## config.mk

```make
export PLATFORM = ihp-sg13g2
export DESIGN_NAME = cdb_buffer
export DESIGN_NICKNAME = d
export VERILOG_FILES = /design/src/rtl/cdb_buffer_pkg.sv /design/src/rtl/cdb_compact.sv /design/src/rtl/cdb_buffer.sv
export SDC_FILE = /design/constraint.sdc
export NUM_CORES = 1
export LEC_CHECK = 0
export ABC_CLOCK_PERIOD_IN_PS = 1630
export BUFFER_PORTS_ARGS = -buffer_cell sg13g2_buf_2
export CELL_PAD_IN_SITES_DETAIL_PLACEMENT = 1
export CELL_PAD_IN_SITES_GLOBAL_PLACEMENT = 2
export CORE_AREA = 20 20 415 339
export DETAILED_ROUTE_END_ITERATION = 10
export DIE_AREA = 0 0 435 359
export PLACE_DENSITY = 0.89
export REMOVE_ABC_BUFFERS = 1
export SKIP_LAST_GASP = 1
export SYNTH_ARGS = -nofsm -noshare
export SYNTH_HDL_FRONTEND = slang
export SYNTH_SLANG_ARGS = --single-unit
```

## constraint.sdc

```tcl
create_clock -name clock -period 1.63 [get_ports clock]
set_clock_uncertainty 0.2 [all_clocks]
set_input_delay 0.326 -clock clock [delete_from_list [all_inputs] [get_ports clock]]
set_output_delay 0.326 -clock clock [all_outputs]
set_load 0.01 [all_outputs]
```

## src/rtl/cdb_buffer_pkg.sv

```systemverilog
// Shared widths and types for the common data bus result buffer.
// Width macros default here unless the surrounding system defines them first.
`ifndef WAYS
`define WAYS 3
`endif
`ifndef XLEN
`define XLEN 32
`endif
`ifndef PRF
`define PRF 64
`endif

package cdb_buffer_pkg;

    localparam int WAYS       = `WAYS;
    localparam int XLEN       = `XLEN;
    localparam int PRF_IDX_W  = $clog2(`PRF);
    localparam int LANE_CNT_W = $clog2(WAYS + 1);

    typedef logic [XLEN-1:0]       data_t;
    typedef logic [PRF_IDX_W-1:0]  prf_idx_t;
    typedef logic [LANE_CNT_W-1:0] lane_cnt_t;

    // Broadcast packet as seen by the reservation stations and the ROB.
    typedef struct packed {
        logic     valid;
        data_t    data;
        prf_idx_t prf_idx;
    } CDB_PACKET;

    typedef struct packed {
        data_t    data;
        prf_idx_t prf_idx;
    } cdb_entry_t;

endpackage

```

## src/rtl/cdb_compact.sv

```systemverilog
// Maps each valid FU lane to its slot offset from the tail, ascending lane order,
// and reports how many lanes are valid in total.
module cdb_compact
    import cdb_buffer_pkg::*;
(
    input  logic      [WAYS-1:0] lane_valid,
    output lane_cnt_t [WAYS-1:0] lane_offset,
    output lane_cnt_t            lane_count
);

    always_comb begin
        lane_cnt_t running;
        // NOTE: blocking assignments here build a running prefix sum within one evaluation.
        running = '0;
        for (int i = 0; i < WAYS; i++) begin
            lane_offset[i] = running;
            running        = running + lane_cnt_t'(lane_valid[i]);
        end
        lane_count = running;
    end

endmodule

```

## src/rtl/cdb_buffer.sv

```systemverilog
// Circular result buffer between the functional units and the CDB; broadcasts
// up to WAYS oldest entries per cycle straight from registered state.
module cdb_buffer
    import cdb_buffer_pkg::*;
#(
    parameter int DEPTH = 8
) (
    input  logic                                 clock,
    input  logic                                 reset,
    input  logic                                 squash,
    input  logic [`WAYS-1:0]                     fu_valid,
    input  logic [`WAYS-1:0][`XLEN-1:0]          fu_data,
    input  logic [`WAYS-1:0][$clog2(`PRF)-1:0]   fu_prf_idx,
    output logic                                 fu_ready,
    output logic [`WAYS-1:0]                     CDB_valid,
    output logic [`WAYS-1:0][`XLEN-1:0]          CDB_Data,
    output logic [`WAYS-1:0][$clog2(`PRF)-1:0]   CDB_PRF_idx,
    output logic [$clog2(DEPTH):0]               num_used
);

    localparam int PTR_W = $clog2(DEPTH);
    localparam int CNT_W = PTR_W + 1;

    typedef logic [PTR_W-1:0] ptr_t;
    typedef logic [CNT_W-1:0] cnt_t;

    cdb_entry_t             mem [DEPTH];
    ptr_t                   head;
    ptr_t                   tail;
    lane_cnt_t [WAYS-1:0]   enq_offset;
    lane_cnt_t              enq_count;
    lane_cnt_t              deq_count;
    CDB_PACKET [WAYS-1:0]   cdb_pkt;

    cdb_compact u_compact (
        .lane_valid  (fu_valid),
        .lane_offset (enq_offset),
        .lane_count  (enq_count)
    );

    // Admission looks only at registered occupancy so FUs never see a path from the retire side.
    assign fu_ready  = (cnt_t'(DEPTH) - num_used) >= cnt_t'(WAYS);
    assign deq_count = (num_used >= cnt_t'(WAYS)) ? lane_cnt_t'(WAYS) : lane_cnt_t'(num_used);

    always_comb begin
        for (int i = 0; i < WAYS; i++) begin
            // NOTE: every lane gets a default before the conditional fill, so no latch is inferred.
            cdb_pkt[i] = '0;
            if (lane_cnt_t'(i) < deq_count) begin
                cdb_pkt[i].valid   = 1'b1;
                cdb_pkt[i].data    = mem[head + ptr_t'(i)].data;
                cdb_pkt[i].prf_idx = mem[head + ptr_t'(i)].prf_idx;
            end
        end
        for (int i = 0; i < WAYS; i++) begin
            CDB_valid[i]   = cdb_pkt[i].valid;
            CDB_Data[i]    = cdb_pkt[i].data;
            CDB_PRF_idx[i] = cdb_pkt[i].prf_idx;
        end
    end

    // NOTE: state registers use non-blocking assignments so all flops update from pre-edge values.
    always_ff @(posedge clock) begin
        if (reset || squash) begin
            head     <= '0;
            tail     <= '0;
            num_used <= '0;
        end else begin
            head     <= head + ptr_t'(deq_count);
            tail     <= tail + (fu_ready ? ptr_t'(enq_count) : ptr_t'(0));
            num_used <= num_used - cnt_t'(deq_count)
                      + (fu_ready ? cnt_t'(enq_count) : cnt_t'(0));
        end
    end

    // NOTE: entry storage is not reset; occupancy masks stale contents at the outputs.
    always_ff @(posedge clock) begin
        if (fu_ready) begin
            for (int i = 0; i < WAYS; i++) begin
                if (fu_valid[i]) begin
                    mem[tail + ptr_t'(enq_offset[i])] <= '{data: fu_data[i], prf_idx: fu_prf_idx[i]};
                end
            end
        end
    end

endmodule

```

=== Word level (Yosys, flattened, before mapping) ===
Memory sizes are Yosys's and may differ from the RTL's. A register that Yosys moved wholly into a read port is not among the register bits.
Index checks and enable logic that the tools add are counted.
W data, S select, Z words.

* Bits in registers: 10
* Bits in latches: 0
* RAM bits: 304
* ROM bits: 0
* Bits of input ports: 120
* Output and inout bits: 122
* Word-level logic and storage cells: 37
* Memories kept: 1

{| class="wikitable"
|+ Memories
! name !! depth !! bits a word !! rd ports !! clocked after Yosys merged registers in !! write ports !! RTL line !! RTL
|-
| mem || 8 || 38 || 3 || 1 || 3 || cdb_buffer.sv:27 || <nowiki>cdb_entry_t mem [DEPTH];</nowiki>
|}

* Add/subtract/negate cells: 11
* $mul: 0
* Div/mod/pow operators: 0
* Magnitude comparators: 5
* Equality and inequality tests: 0
* Shift-type cells: 0
* Muxes and demuxes: 16
* Bitwise logic cells: 0
* Reduce and logical (&&, ||, !) cells: 1

{| class="wikitable"
|+ Operators by type and width
! operator !! number
|-
| $mux W39 || 3
|-
| $add A3 B2 Y3 || 3
|-
| $mux W1 || 9
|-
| $ge A4 B2 Y1 const B || 2
|-
| $mux W2 || 3
|-
| $add A4 B2 Y4 || 1
|-
| $lt A1 B2 Y1 const A || 2
|-
| $sub A4 B2 Y4 || 1
|-
| $sub A4 B4 Y4 const A || 1
|-
| $add A3 B1 Y3 || 1
|-
| $add A3 B1 Y3 const B || 1
|-
| $add A3 B2 Y3 const B || 1
|-
| $mux W3 || 1
|-
| $add A1 B1 Y2 || 1
|-
| $add A2 B1 Y2 || 1
|-
| $lt A2 B2 Y1 const A || 1
|-
| $logic_or A1 B1 Y1 || 1
|}

=== Depth between registers and ports, before layout ===
Gate-level depths: netlist (run 1).

* Depth in word-level cells: 4
* Gate-level depth with buffers: 13
* Mapped depth without buffers: 7

=== Hierarchy ===
Synthesis (run 1) repeated with hierarchy kept, for this count alone.

* Cell total of the unflattened synthesis: 3067
* Area, all modules: 46908.7 um^2

{| class="wikitable"
|+ Modules (own cells, without submodules)
! module !! instances !! cells each !! area an instance (um^2)
|-
| cdb_buffer || 1 || 3056 || 46810.8
|-
| cdb_compact || 1 || 11 || 98.0
|}

=== Worst setup path before layout (run 1) ===
No wires, ideal clock.

* Path kind: flip-flop to output port
* Start point: register head[2]
* End point: output CDB_Data[64] in the netlist's numbering
* Arrival: 1.127 ns
* Slack: -0.023 ns
* Stages on the path, launching flop included: 6
* Cells stage by stage: dfrbpq_1 > buf_2 > buf_2 > buf_1 > mux4_1 > and2_1

{| class="wikitable"
|+ RTL lines
! what !! RTL line !! RTL
|-
| start, declared || cdb_buffer.sv:28 || <nowiki>ptr_t head;</nowiki>
|-
| start signal, assigned || cdb_buffer.sv:69 || <nowiki>head <= head + ptr_t'(deq_count);</nowiki>
|-
| end, declared || cdb_buffer.sv:16 || <nowiki>output logic [`WAYS-1:0][`XLEN-1:0] CDB_Data,</nowiki>
|}

==> flow_summary.yaml, run 1 <==
critical_path:
  cp-end-kind: "register"
  crit_type: "register to register"
  critPathMaxFanout: 8
  max_stage_delay_ns: 0.19
  cp_common_cell: "buf_8"
  crit_chain: "buf_2 -> buf_8 -> buf_8 -> buf_8 -> a221oi_1 -> buf_2 -> buf_2 -> buf_1 -> nand3_1 -> buf_2 -> buf_8 -> buf_8 -> a21oi_1 -> o21ai_1"
  cp_data_arrival_time_ns: 1.98
  startpoint_type: "register"
  crit_start: "num_used[2]$_SDFF_PP0_"
  crit_slowest_cell: "dfrbpq_2"
  crit_required_ns: 1.59
  reg2reg_from: "num_used[2]$_SDFF_PP0_"
run_status:
  status: "complete, but fails checks"
  violations: "negative setup slack"
place:
  place_area_um2: 55380
  io_buffer_count: 241
  place_congestion: 0.5232
  place_inst: 3582
  dpl.hpwl_um: 115800
routing:
  vias_per_cell: 6.695
  wire_per_inst_um: 42.07
  wl_metal4_um: 7623
  ant_nets: 0
  drt_iter0_markers: 1720
  routed_wirelength_um: 156900
  wl_metal3_um: 69610
  drt-pass1-iter-count: 5
  drc_errors: 0
  drt-metal2-wl_um: 79620
  vias: 24970
power:
  switching_share_pct: 26.34
  peakVddDrop_v: 0.01738
  power_per_cell_area_nw_per_um2: 482.7
  clkPwrFrac_pct: 23.3
  leakagePower_nw: 4017
  combinationalPowerShare_pct: 25.3
  cellInternalPower_mw: 22.47
  p_sw_mw: 8.037
  p_seq_share_pct: 51.4
  totalPowerFinal_mw: 30.52
logic_synthesis:
  syn_avg_cell_area_um2: 16.38
  ys_warn_count: 1
  yosysSeqAreaShare_pct: 32.74
  synthFlopType: "dfrbpq_1"
  synth_cell_types: 39
  ys_ff_latch: 314
  syn_area_um2: 46980
  netlist_instances: 2869
floorplanning:
  die_area_um2: 156200
  placement_rows: 83
  die_x_um: 435
  coreArea_um2: 123800
  top_level_ports: 242
  initial_core_util_pct: 37.95
  die_h_um: 359
  num_tap_cells: 0
grt:
  grtUsageTotal_pct: 11.91
  grt_pass1_wl_um: 210500
  grt_remaining_overflow: 0
  grt_pass1_vias: 25140
  grt_start_max_net_pins: 9
  grt_antenna_before_repair: 1
final_layout:
  area_growth_pct: 34.55
  drive_above_1_share_pct: 29.63
  final_cells: 3729
  diodes: 0
  finalInstanceArea_um2: 63220
  final_nets: 3850
clock_tree:
  cts_tree: "done"
  clock_path_buffers: 3
  clk_pin_slew_ns: 0.03
  numClockSinks: 314
  ctsHoldBuffers: 0
  htree_levels: 3
  cts_root_buf: "buf_16"
  clk_latency_ns: 0.29
  numCtsBuffers: 49
sta:
  tightest_slew_ns: 0.3839
  finalSetupViolations: 421
  max-slew-margin-rel_pct: 84.69
  hold-worst-slack_ns: 0.06874
  post-route-min-period_ns: 2.025
  drv_fanout: 0
  layout_setup_ws_ns: -0.3952
  timing.fmax_ghz: 0.4938
  finalCritPeriodShare_pct: 124.2
  finalHoldViolCount: 0
  rsz0062_at_grt: "yes"
  slew_violations: 0
  finalSetupTns_ns: -98.27
hold_path:
  hold_path_startpoint: "fu_data[89]"
  min_path_type: "input port to register"
job:
  maxCapViolCount: 0
==> final timing paths <==
kind,depth (start not counted),endpoint,slack [ns]
max,14,mem[1][4]$_DFFE_PP_,-0.40
min reg2reg,2,mem[3][13]$_DFFE_PP_,0.10
max reg2reg,14,mem[1][4]$_DFFE_PP_,-0.40
min,3,mem[0][31]$_DFFE_PP_,0.07
==> area by class of cell <==
cell class              count  area, um^2
fillers                  7989       60570
repair buffers            897       15310
flip-flops and latches    314       15390
clock buffers              50        2268
inverters                  87       495.3
tie cells                 314        2279
multi-input cells        2067       27470
==> per-layer routing <==
metal / vias up / track usage (%) / share of wire, %
Metal3: 861 / 20.14 / 44
Metal2: 12210 / 27.69 / 51
Metal4: 6 / 0.5948 / 4.9
Metal5: - / 0 / 0.0083
Metal1: 11890 / - / -
==> cell usage after synthesis, types with 4 or more instances <==
cell,count,area share (%)
a21o_1,41,1.1
a21oi_1,148,2.9
a21oi_2,4,0.12
a221oi_1,82,2.5
a22oi_1,44,1.0
and2_1,82,1.6
buf_1,170,2.6
buf_16,11,1.1
buf_2,104,2.0
buf_4,65,2.0
buf_8,50,2.5
dfrbpq_1,314,33
inv_1,85,0.98
mux2_1,365,14
mux4_1,147,12
nand2_1,350,5.4
nand2b_1,9,0.17
nand3_1,10,0.19
nor2_1,220,3.4
nor2_2,44,1.0
nor2b_1,46,0.89
nor2b_2,6,0.16
nor3_1,46,0.89
nor3_2,14,0.49
o21ai_1,376,7.3
or2_1,9,0.17
xnor2_1,5,0.15
xor2_1,7,0.22
==> power by group through the flow <==
stage / logic, mW / clock network (mW) / registers [mW]
2_1_floorplan: 4.89 / 0 / 14.8
3_3_place_gp: 6.61 / 0 / 15.5
3_5_place_dp: 6.81 / 0 / 15.6
4_1_cts: 7.06 / 7.01 / 15.6
5_1_grt: 8.29 / 7.32 / 15.9
6_report: 7.73 / 7.09 / 15.7
==> state kept, by name, indices dropped and copies added, names as in the netlist <==
register  cells
mem         304
num_used      4
head          3
tail          3
==> timing repair <==
| item | 4_1_cts | 5_1_grt |
|---|---|---|
| endpoints found under the hold margin | 0 | 0 |
| endpoints found under the setup margin | 412 | 422 |
| resized for setup | 235 | 342 |
| pin swaps | 63 | 210 |
| setup buffers | 36 | 65 |
==> per-stage QoR <==
stage | worst slack [ns] | utilization, %
floorplan | -5.120 | -
global route | -0.5184 | 51.07
finish | -0.3952 | 51.07
CTS | -0.3908 | 48.19
detailed placement | -0.2743 | 44.74
global placement | -0.2351 | 44.74
==> critical path, delay by kind of cell, from the launching register on <==
kind            cells  cell delay [ns]
flops               1             0.19
buf+inv            10             0.99
simple gates        1             0.18
compound gates      3             0.33
==> cells by family (layout without fill, tap and decap cells) <==
kind of cell,Yosys count,after routing,share of synthesized area (%)
and+or+nand+nor,848,848,14.70
xor gates and xnor gates,12,12,0.3707
DFF,314,314,32.74
AOI/OAI and AO/OA,695,695,14.90
other,1,314,0.01545
buffers and inverters,487,1034,11.25
muxes,512,512,26.02
==> cells in the final DEF, fill, tap and decap left out, drive strengths merged, types with 2 or more instances in the layout <==
master	synthesis	final
a21o	41	41
a21oi	152	152
a221oi	82	82
a22oi	44	44
and2	82	82
and3	2	2
buf	400	947
dfrbpq	314	314
inv	87	87
mux2	365	365
mux4	147	147
nand2	352	352
nand2b	9	9
nand3	10	10
nand3b	2	2
nand4	2	2
nor2	264	264
nor2b	52	52
nor3	60	60
nor4	2	2
o21ai	376	376
or2	9	9
tiehi	1	314
xnor2	5	5
xor2	7	7
(Power assumes the default switching activity.)
==> run 2: changes to the inputs <==
--- a/config.mk
+++ b/config.mk
@@ -7,12 +7,12 @@
 export LEC_CHECK = 0
 export ABC_CLOCK_PERIOD_IN_PS = 1630
 export BUFFER_PORTS_ARGS = -buffer_cell sg13g2_buf_2
-export CELL_PAD_IN_SITES_DETAIL_PLACEMENT = 1
-export CELL_PAD_IN_SITES_GLOBAL_PLACEMENT = 2
-export CORE_AREA = 20 20 415 339
+export CELL_PAD_IN_SITES_DETAIL_PLACEMENT = 0
+export CELL_PAD_IN_SITES_GLOBAL_PLACEMENT = 1
+export CORE_AREA = 20 20 383 314
 export DETAILED_ROUTE_END_ITERATION = 10
-export DIE_AREA = 0 0 435 359
-export PLACE_DENSITY = 0.89
+export DIE_AREA = 0 0 403 334
+export PLACE_DENSITY = 0.88
 export REMOVE_ABC_BUFFERS = 1
 export SKIP_LAST_GASP = 1
 export SYNTH_ARGS = -nofsm -noshare
==> flow_summary.yaml, run 2 (synthesis gave the netlist of run 1 again) <==
clock_tree:
  cts_root_buf: "buf_16"
  numClockSinks: 314
  clk_latency_ns: 0.29
  numCtsBuffers: 49
  clk_pin_slew_ns: 0.03
  clock_path_buffers: 3
  htree_levels: 3
  cts_tree: "done"
place:
  dpl.hpwl_um: 107000
  place_inst: 3578
  place_congestion: 0.5034
  io_buffer_count: 241
hold_path:
  min_path_type: "input port to register"
  hold_path_startpoint: "fu_prf_idx[14]"
  worstHoldPathCells: 3
  whs_endpoint: "mem[0][2]$_DFFE_PP_"
run_status:
  violations: "negative setup slack"
  status: "complete, but fails checks"
final_layout:
  seq_area_um2: 15400
  area_growth_pct: 38.54
  final_nets: 3883
  diodes: 0
  drive_above_1_share_pct: 31.66
  n_fill_cell: 4947
  final_common_cell: "o21ai_1"
  largest_reg_flops: 304
  final_cells: 3762
  most-common-layout-cells: "o21ai_1, mux2_1, buf_2"
  multi_input_area_um2: 27680
sta:
  finalSetupViolations: 420
  slew_violations: 0
  finalHoldViolCount: 0
  drv_fanout: 0
  rsz0062_at_grt: "yes"
  tightest_slew_ns: 0.2760
  hold-worst-slack_ns: 0.06849
  post-route-min-period_ns: 1.961
  finalSetupTns_ns: -69.04
  max-slew-margin-rel_pct: 88.99
  layout_setup_ws_ns: -0.3308
  finalCritPeriodShare_pct: 120.3
  timing.fmax_ghz: 0.5100
floorplanning:
  top_level_ports: 242
  die_h_um: 334
  initial_core_util_pct: 44.54
  die_area_um2: 134600
  coreArea_um2: 105500
  placement_rows: 77
  die_x_um: 403
  num_tap_cells: 0
routing:
  wire_per_inst_um: 39.10
  drt-pass1-iter-count: 5
  ant_nets: 0
  vias_per_cell: 6.807
  vias: 25610
  drc_errors: 0
  routed_wirelength_um: 147100
  drt_iter0_markers: 2007
critical_path:
  critPathMaxFanout: 8
  crit_chain: "buf_8 -> buf_16 -> buf_1 -> buf_8 -> mux4_1 -> nor2b_1 -> a21oi_1 -> nor2_1 -> buf_2"
  startpoint_type: "register"
  crit_type: "register to primary output"
  cp_data_arrival_time_ns: 1.43
  crit_required_ns: 1.10
  r2r_slack_ns: -0.27
  path_buf_inv: 5
  reg2reg_from: "num_used[2]$_SDFF_PP0_"
  rr_endpoint: "mem[6][16]$_DFFE_PP_"
  crit_slowest_cell: "mux4_1"
  max_stage_delay_ns: 0.29
  r2r_cells: 14
  cp-end-kind: "primary output"
  cp_common_cell: "buf_8"
  cp_top_family: "buffers and inverters"
grt:
  grt_antenna_before_repair: 0
  grt_pass1_wl_um: 200900
  grt_pass1_vias: 24220
  grt_start_max_net_pins: 9
  grtUsageTotal_pct: 13.14
  grt_remaining_overflow: 0
power:
  peakVddDrop_v: 0.01459
  power_per_cell_area_nw_per_um2: 467.0
  leakagePower_nw: 3238
job:
  maxCapViolCount: 0
-- run 2: changes by cell type in the layout (fill, tap and decap cells not counted), sizes merged --
cell         change
dlygate4sd3      +1
buf             +32
-- run 2: worst register-to-register path: cells and delay by family (launching register included) --
kind / cells / stage delay (ns)
simple gates: 3 / 0.26
buf+inv: 8 / 0.77
mux: 1 / 0.13
compound gates: 2 / 0.23
flops: 1 / 0.18
-- run 2: metal layers --
layer | share of wire [%] | routed length [um] | global-route usage, %
Metal2 | 50 | 73670 | 32.54
Metal5 | 0.18 | 272 | 0
Metal3 | 41 | 60390 | 20.18
Metal4 | 8.7 | 12750 | 1.057
-- run 2: what timing repair did --
item	4_1_cts	5_1_grt
hold endpoints to repair	1	0
resized for setup	233	448
setup buffers	77	73
hold buffers	1	0
pin swaps	81	220
endpoints found under the setup margin	348	418
-- run 2: stage by stage --
stage               total power, mW  setup WS, ns  util (%)  instance area (um^2)
CTS                           29.43       -0.3749     58.02                 61200
global route                  31.30       -0.4156     61.71                 65090
detailed placement            22.28       -0.2583     53.32                 56240
global placement              22.00       -0.2240     53.32                 56240
finish                        30.40       -0.3308     61.71                 65090
floorplan                     19.65        -5.120         -                 44460
-- run 2: worst max path at each step --
stage | startpoint | end | slack (ns) | cells past startpoint
floorplan | head[0]$_SDFF_PP0_ | CDB_Data[32] | -5.12 | 4
global placement | fu_valid[1] | mem[5][6]$_DFFE_PP_ | -0.22 | 9
detailed placement | fu_valid[1] | mem[5][6]$_DFFE_PP_ | -0.26 | 9
CTS | head[0]$_SDFF_PP0_ | CDB_Data[82] | -0.37 | 7
global route | head[0]$_SDFF_PP0_ | CDB_Data[93] | -0.42 | 9
finish | head[0]$_SDFF_PP0_ | CDB_Data[93] | -0.33 | 9
-- run 2: area by class of cell --
type | instances | share of cell area [%]
clock buffer | 50 | 3.484
inverter | 87 | 0.7749
multi-input combinational | 2067 | 42.53
sequential | 314 | 23.66
tie | 314 | 3.501
timing repair buffer | 930 | 26.05
-- run 2: power breakdown --
part	total, mW	internal (mW)	switching [mW]
combinational	7.85	4.34	3.51
sequential	15.5	13.8	1.68
clock	7.06	4.47	2.59
total	30.4	22.6	7.78
==> run 3: changes to the inputs <==
--- a/config.mk
+++ b/config.mk
@@ -5,14 +5,15 @@
 export SDC_FILE = /design/constraint.sdc
 export NUM_CORES = 1
 export LEC_CHECK = 0
+export ABC_AREA = 1
 export ABC_CLOCK_PERIOD_IN_PS = 1630
 export BUFFER_PORTS_ARGS = -buffer_cell sg13g2_buf_2
 export CELL_PAD_IN_SITES_DETAIL_PLACEMENT = 0
 export CELL_PAD_IN_SITES_GLOBAL_PLACEMENT = 1
-export CORE_AREA = 20 20 383 314
+export CORE_AREA = 20 20 415 339
 export DETAILED_ROUTE_END_ITERATION = 10
-export DIE_AREA = 0 0 403 334
-export PLACE_DENSITY = 0.88
+export DIE_AREA = 0 0 435 359
+export PLACE_DENSITY_LB_ADDON = 0.3
 export REMOVE_ABC_BUFFERS = 1
 export SKIP_LAST_GASP = 1
 export SYNTH_ARGS = -nofsm -noshare
==> flow_summary.yaml, run 3 <==
run_status:
  status: "complete, but fails checks"
  violations: "negative setup slack"
routing:
  drt_iter0_markers: 2397
  wl_metal3_um: 88370
  vias_per_cell: 6.188
  ant_nets: 0
  drt-metal2-wl_um: 82360
  wire_per_inst_um: 32.68
  routed_wirelength_um: 185100
  drc_errors: 0
  vias: 35050
  wl_metal4_um: 13620
  drt-pass1-iter-count: 5
critical_path:
  critPathMaxFanout: 8
  r2r_cells: 14
  path_buf_inv: 7
  cp_data_arrival_time_ns: 1.54
  crit_required_ns: 1.10
  cp.depth: 12
  max_stage_delay_ns: 0.22
  cp_top_family: "buffers and inverters"
  crit_chain: "buf_8 -> buf_16 -> buf_16 -> buf_2 -> buf_8 -> buf_4 -> nand2_2 -> o21ai_1 -> and2_1 -> a21oi_1 -> a21oi_1 -> buf_2"
  startpoint_type: "register"
  cp-end-kind: "primary output"
  crit_slowest_cell: "dfrbpq_2"
  crit_type: "register to primary output"
final_layout:
  area_growth_pct: 36.00
  most-common-layout-cells: "nand2_1, buf_2, nand3_1"
  fin_util_pct: 57.19
  drive_above_1_share_pct: 21.56
  final_nets: 5785
  final_common_cell: "nand2_1"
  final_cells: 5664
  diodes: 0
  n_fill_cell: 7138
  largest_reg_flops: 304
sta:
  finalHoldViolCount: 0
  finalCritPeriodShare_pct: 126.9
  finalSetupViolations: 419
  hold-worst-slack_ns: 0.09166
  post-route-min-period_ns: 2.068
  slew_violations: 0
  timing.fmax_ghz: 0.4835
  drv_fanout: 0
  max-slew-margin-rel_pct: 85.00
  tightest_slew_ns: 0.3761
  rsz0062_at_grt: "yes"
  layout_setup_ws_ns: -0.4382
logic_synthesis:
  ys_ff_latch: 314
  synthFlopType: "dfrbpq_1"
  ys_warn_count: 1
  yosysSeqAreaShare_pct: 29.55
  synth_most_common_cell: "nand2_1"
  synth_area_leader_cell: "dfrbpq_1"
  synth_top_cell_area_share_pct: 29.55
  syn_avg_cell_area_um2: 11.29
  netlist_instances: 4611
  synthTopCellsByArea: "dfrbpq_1, nand2_1, nand3_1, o21ai_1, a21oi_1"
  synth_cell_types: 33
  syn_area_um2: 52050
  synth_commonest_cells: "nand2_1, nand3_1, dfrbpq_1"
power:
  leakagePower_nw: 3862
  power_per_cell_area_nw_per_um2: 506.6
  combinationalPowerShare_pct: 34.4
  switching_share_pct: 30.60
  clkPwrFrac_pct: 19.8
  cellInternalPower_mw: 24.89
  p_seq_share_pct: 45.8
  totalPowerFinal_mw: 35.86
  p_sw_mw: 10.98
  peakVddDrop_v: 0.02733
floorplanning:
  initial_core_util_pct: 42.05
  top_level_ports: 242
  die_x_um: 435
  die_h_um: 359
  num_tap_cells: 0
  placement_rows: 83
  die_area_um2: 156200
  coreArea_um2: 123800
hold_path:
  worstHoldPathCells: 2
  min_path_type: "register to register"
clock_tree:
  clk_latency_ns: 0.29
  htree_levels: 3
  numCtsBuffers: 49
  clk_pin_slew_ns: 0.03
  numClockSinks: 314
  clock_path_buffers: 3
  cts_tree: "done"
  cts_root_buf: "buf_16"
grt:
  grtUsageTotal_pct: 14.82
  grt_pass1_wl_um: 260900
  grt_start_max_net_pins: 9
  grt_antenna_before_repair: 0
  grt_pass1_vias: 33110
  grt_remaining_overflow: 0
place:
  place_congestion: 0.5262
  place_inst: 5512
  io_buffer_count: 241
  dpl.hpwl_um: 145900
job:
  maxCapViolCount: 0
run 3: cell count changes after synthesis, sizes merged, moves of 61 or more:
cell   delta
nand2  +1529
nand3   +370
mux2    -321
inv     +173
nand4   +151
mux4    -147
o21ai   -116
buf     +115
a21oi   +108
a22oi    +96
nor2     -61
run 3: logic make-up after synthesis:
group,synth area share (%)
and+or+nand+nor,41.48
buffers and inverters,13.63
AOI/OAI and AO/OA,13.62
DFF,29.55
muxes,1.534
xor gates and xnor gates,0.1673
other,0.01394
run 3: worst reg2reg max path, stage by stage, from the launching register on:
cell and delay (ns):
dfrbpq_2 0.24, buf_8 0.10, buf_4 0.09, buf_8 0.07, xnor2_1 0.09, nor2_2 0.07, buf_2 0.08, nand2_2 0.06
buf_1 0.09, nand2_2 0.10, inv_2 0.09, buf_4 0.12, buf_4 0.13, nand2_1 0.07, nand2_1 0.04
run 3: what timing repair did:
| item | 4_1_cts | 5_1_grt |
|---|---|---|
| setup buffers | 84 | 36 |
| gates resized for setup | 487 | 178 |
| hold buffers | 0 | 0 |
| pin swaps | 154 | 133 |
| setup endpoints to repair | 421 | 424 |
run 3: power groups by stage:
stage          sequential (mW)  combinational, mW  clock [mW]
6_report                  16.4               12.3        7.09
5_1_grt                   16.7               13.4        7.32
4_1_cts                   16.4               11.8        7.05
3_5_place_dp              16.4               10.8           0
3_3_place_gp              16.4               10.6           0
2_1_floorplan             15.8               6.20           0
run 3: final timing paths:
check,slack [ns],end,from
hold / removal,0.09,mem[6][16]$_DFFE_PP_,mem[6][16]$_DFFE_PP_
setup reg to reg,-0.14,mem[2][23]$_DFFE_PP_,tail[0]$_SDFF_PP0_
setup / recovery,-0.44,CDB_Data[3],head[0]$_SDFF_PP0_
hold reg to reg,0.09,mem[6][16]$_DFFE_PP_,mem[6][16]$_DFFE_PP_
run 3: metal layers:
metal   track usage (%)  vias up  share of wire, %
Metal1                -    17000                 -
Metal2            32.80    16310                44
Metal3            26.00     1677                48
Metal5          0.06919        -              0.41
Metal4            1.144       69               7.4
run 3: layout make-up:
cell class,instances,area [um^2],share of cell area (%)
Clock buffer,50,2268,3.204
Inverter,260,1557,2.199
Multi-Input combinational cell,3521,30360,42.89
Sequential cell,314,15390,21.74
Tie cell,314,2279,3.219
Timing Repair Buffer,1205,18940,26.75
run 3: stage by stage:
| stage | setup TNS (ns) | instance area, um^2 | setup WS (ns) |
|---|---|---|---|
| 2_1_floorplan | -1375.04 | 48720 | -7.106 |
| 4_1_cts | -63.98 | 69500 | -0.5030 |
| 6_report | -64.00 | 70790 | -0.4382 |
| 5_1_grt | -112.38 | 70790 | -0.5881 |
| 3_5_place_dp | -107.85 | 62840 | -0.4007 |
| 3_3_place_gp | -93.29 | 62800 | -0.3356 |
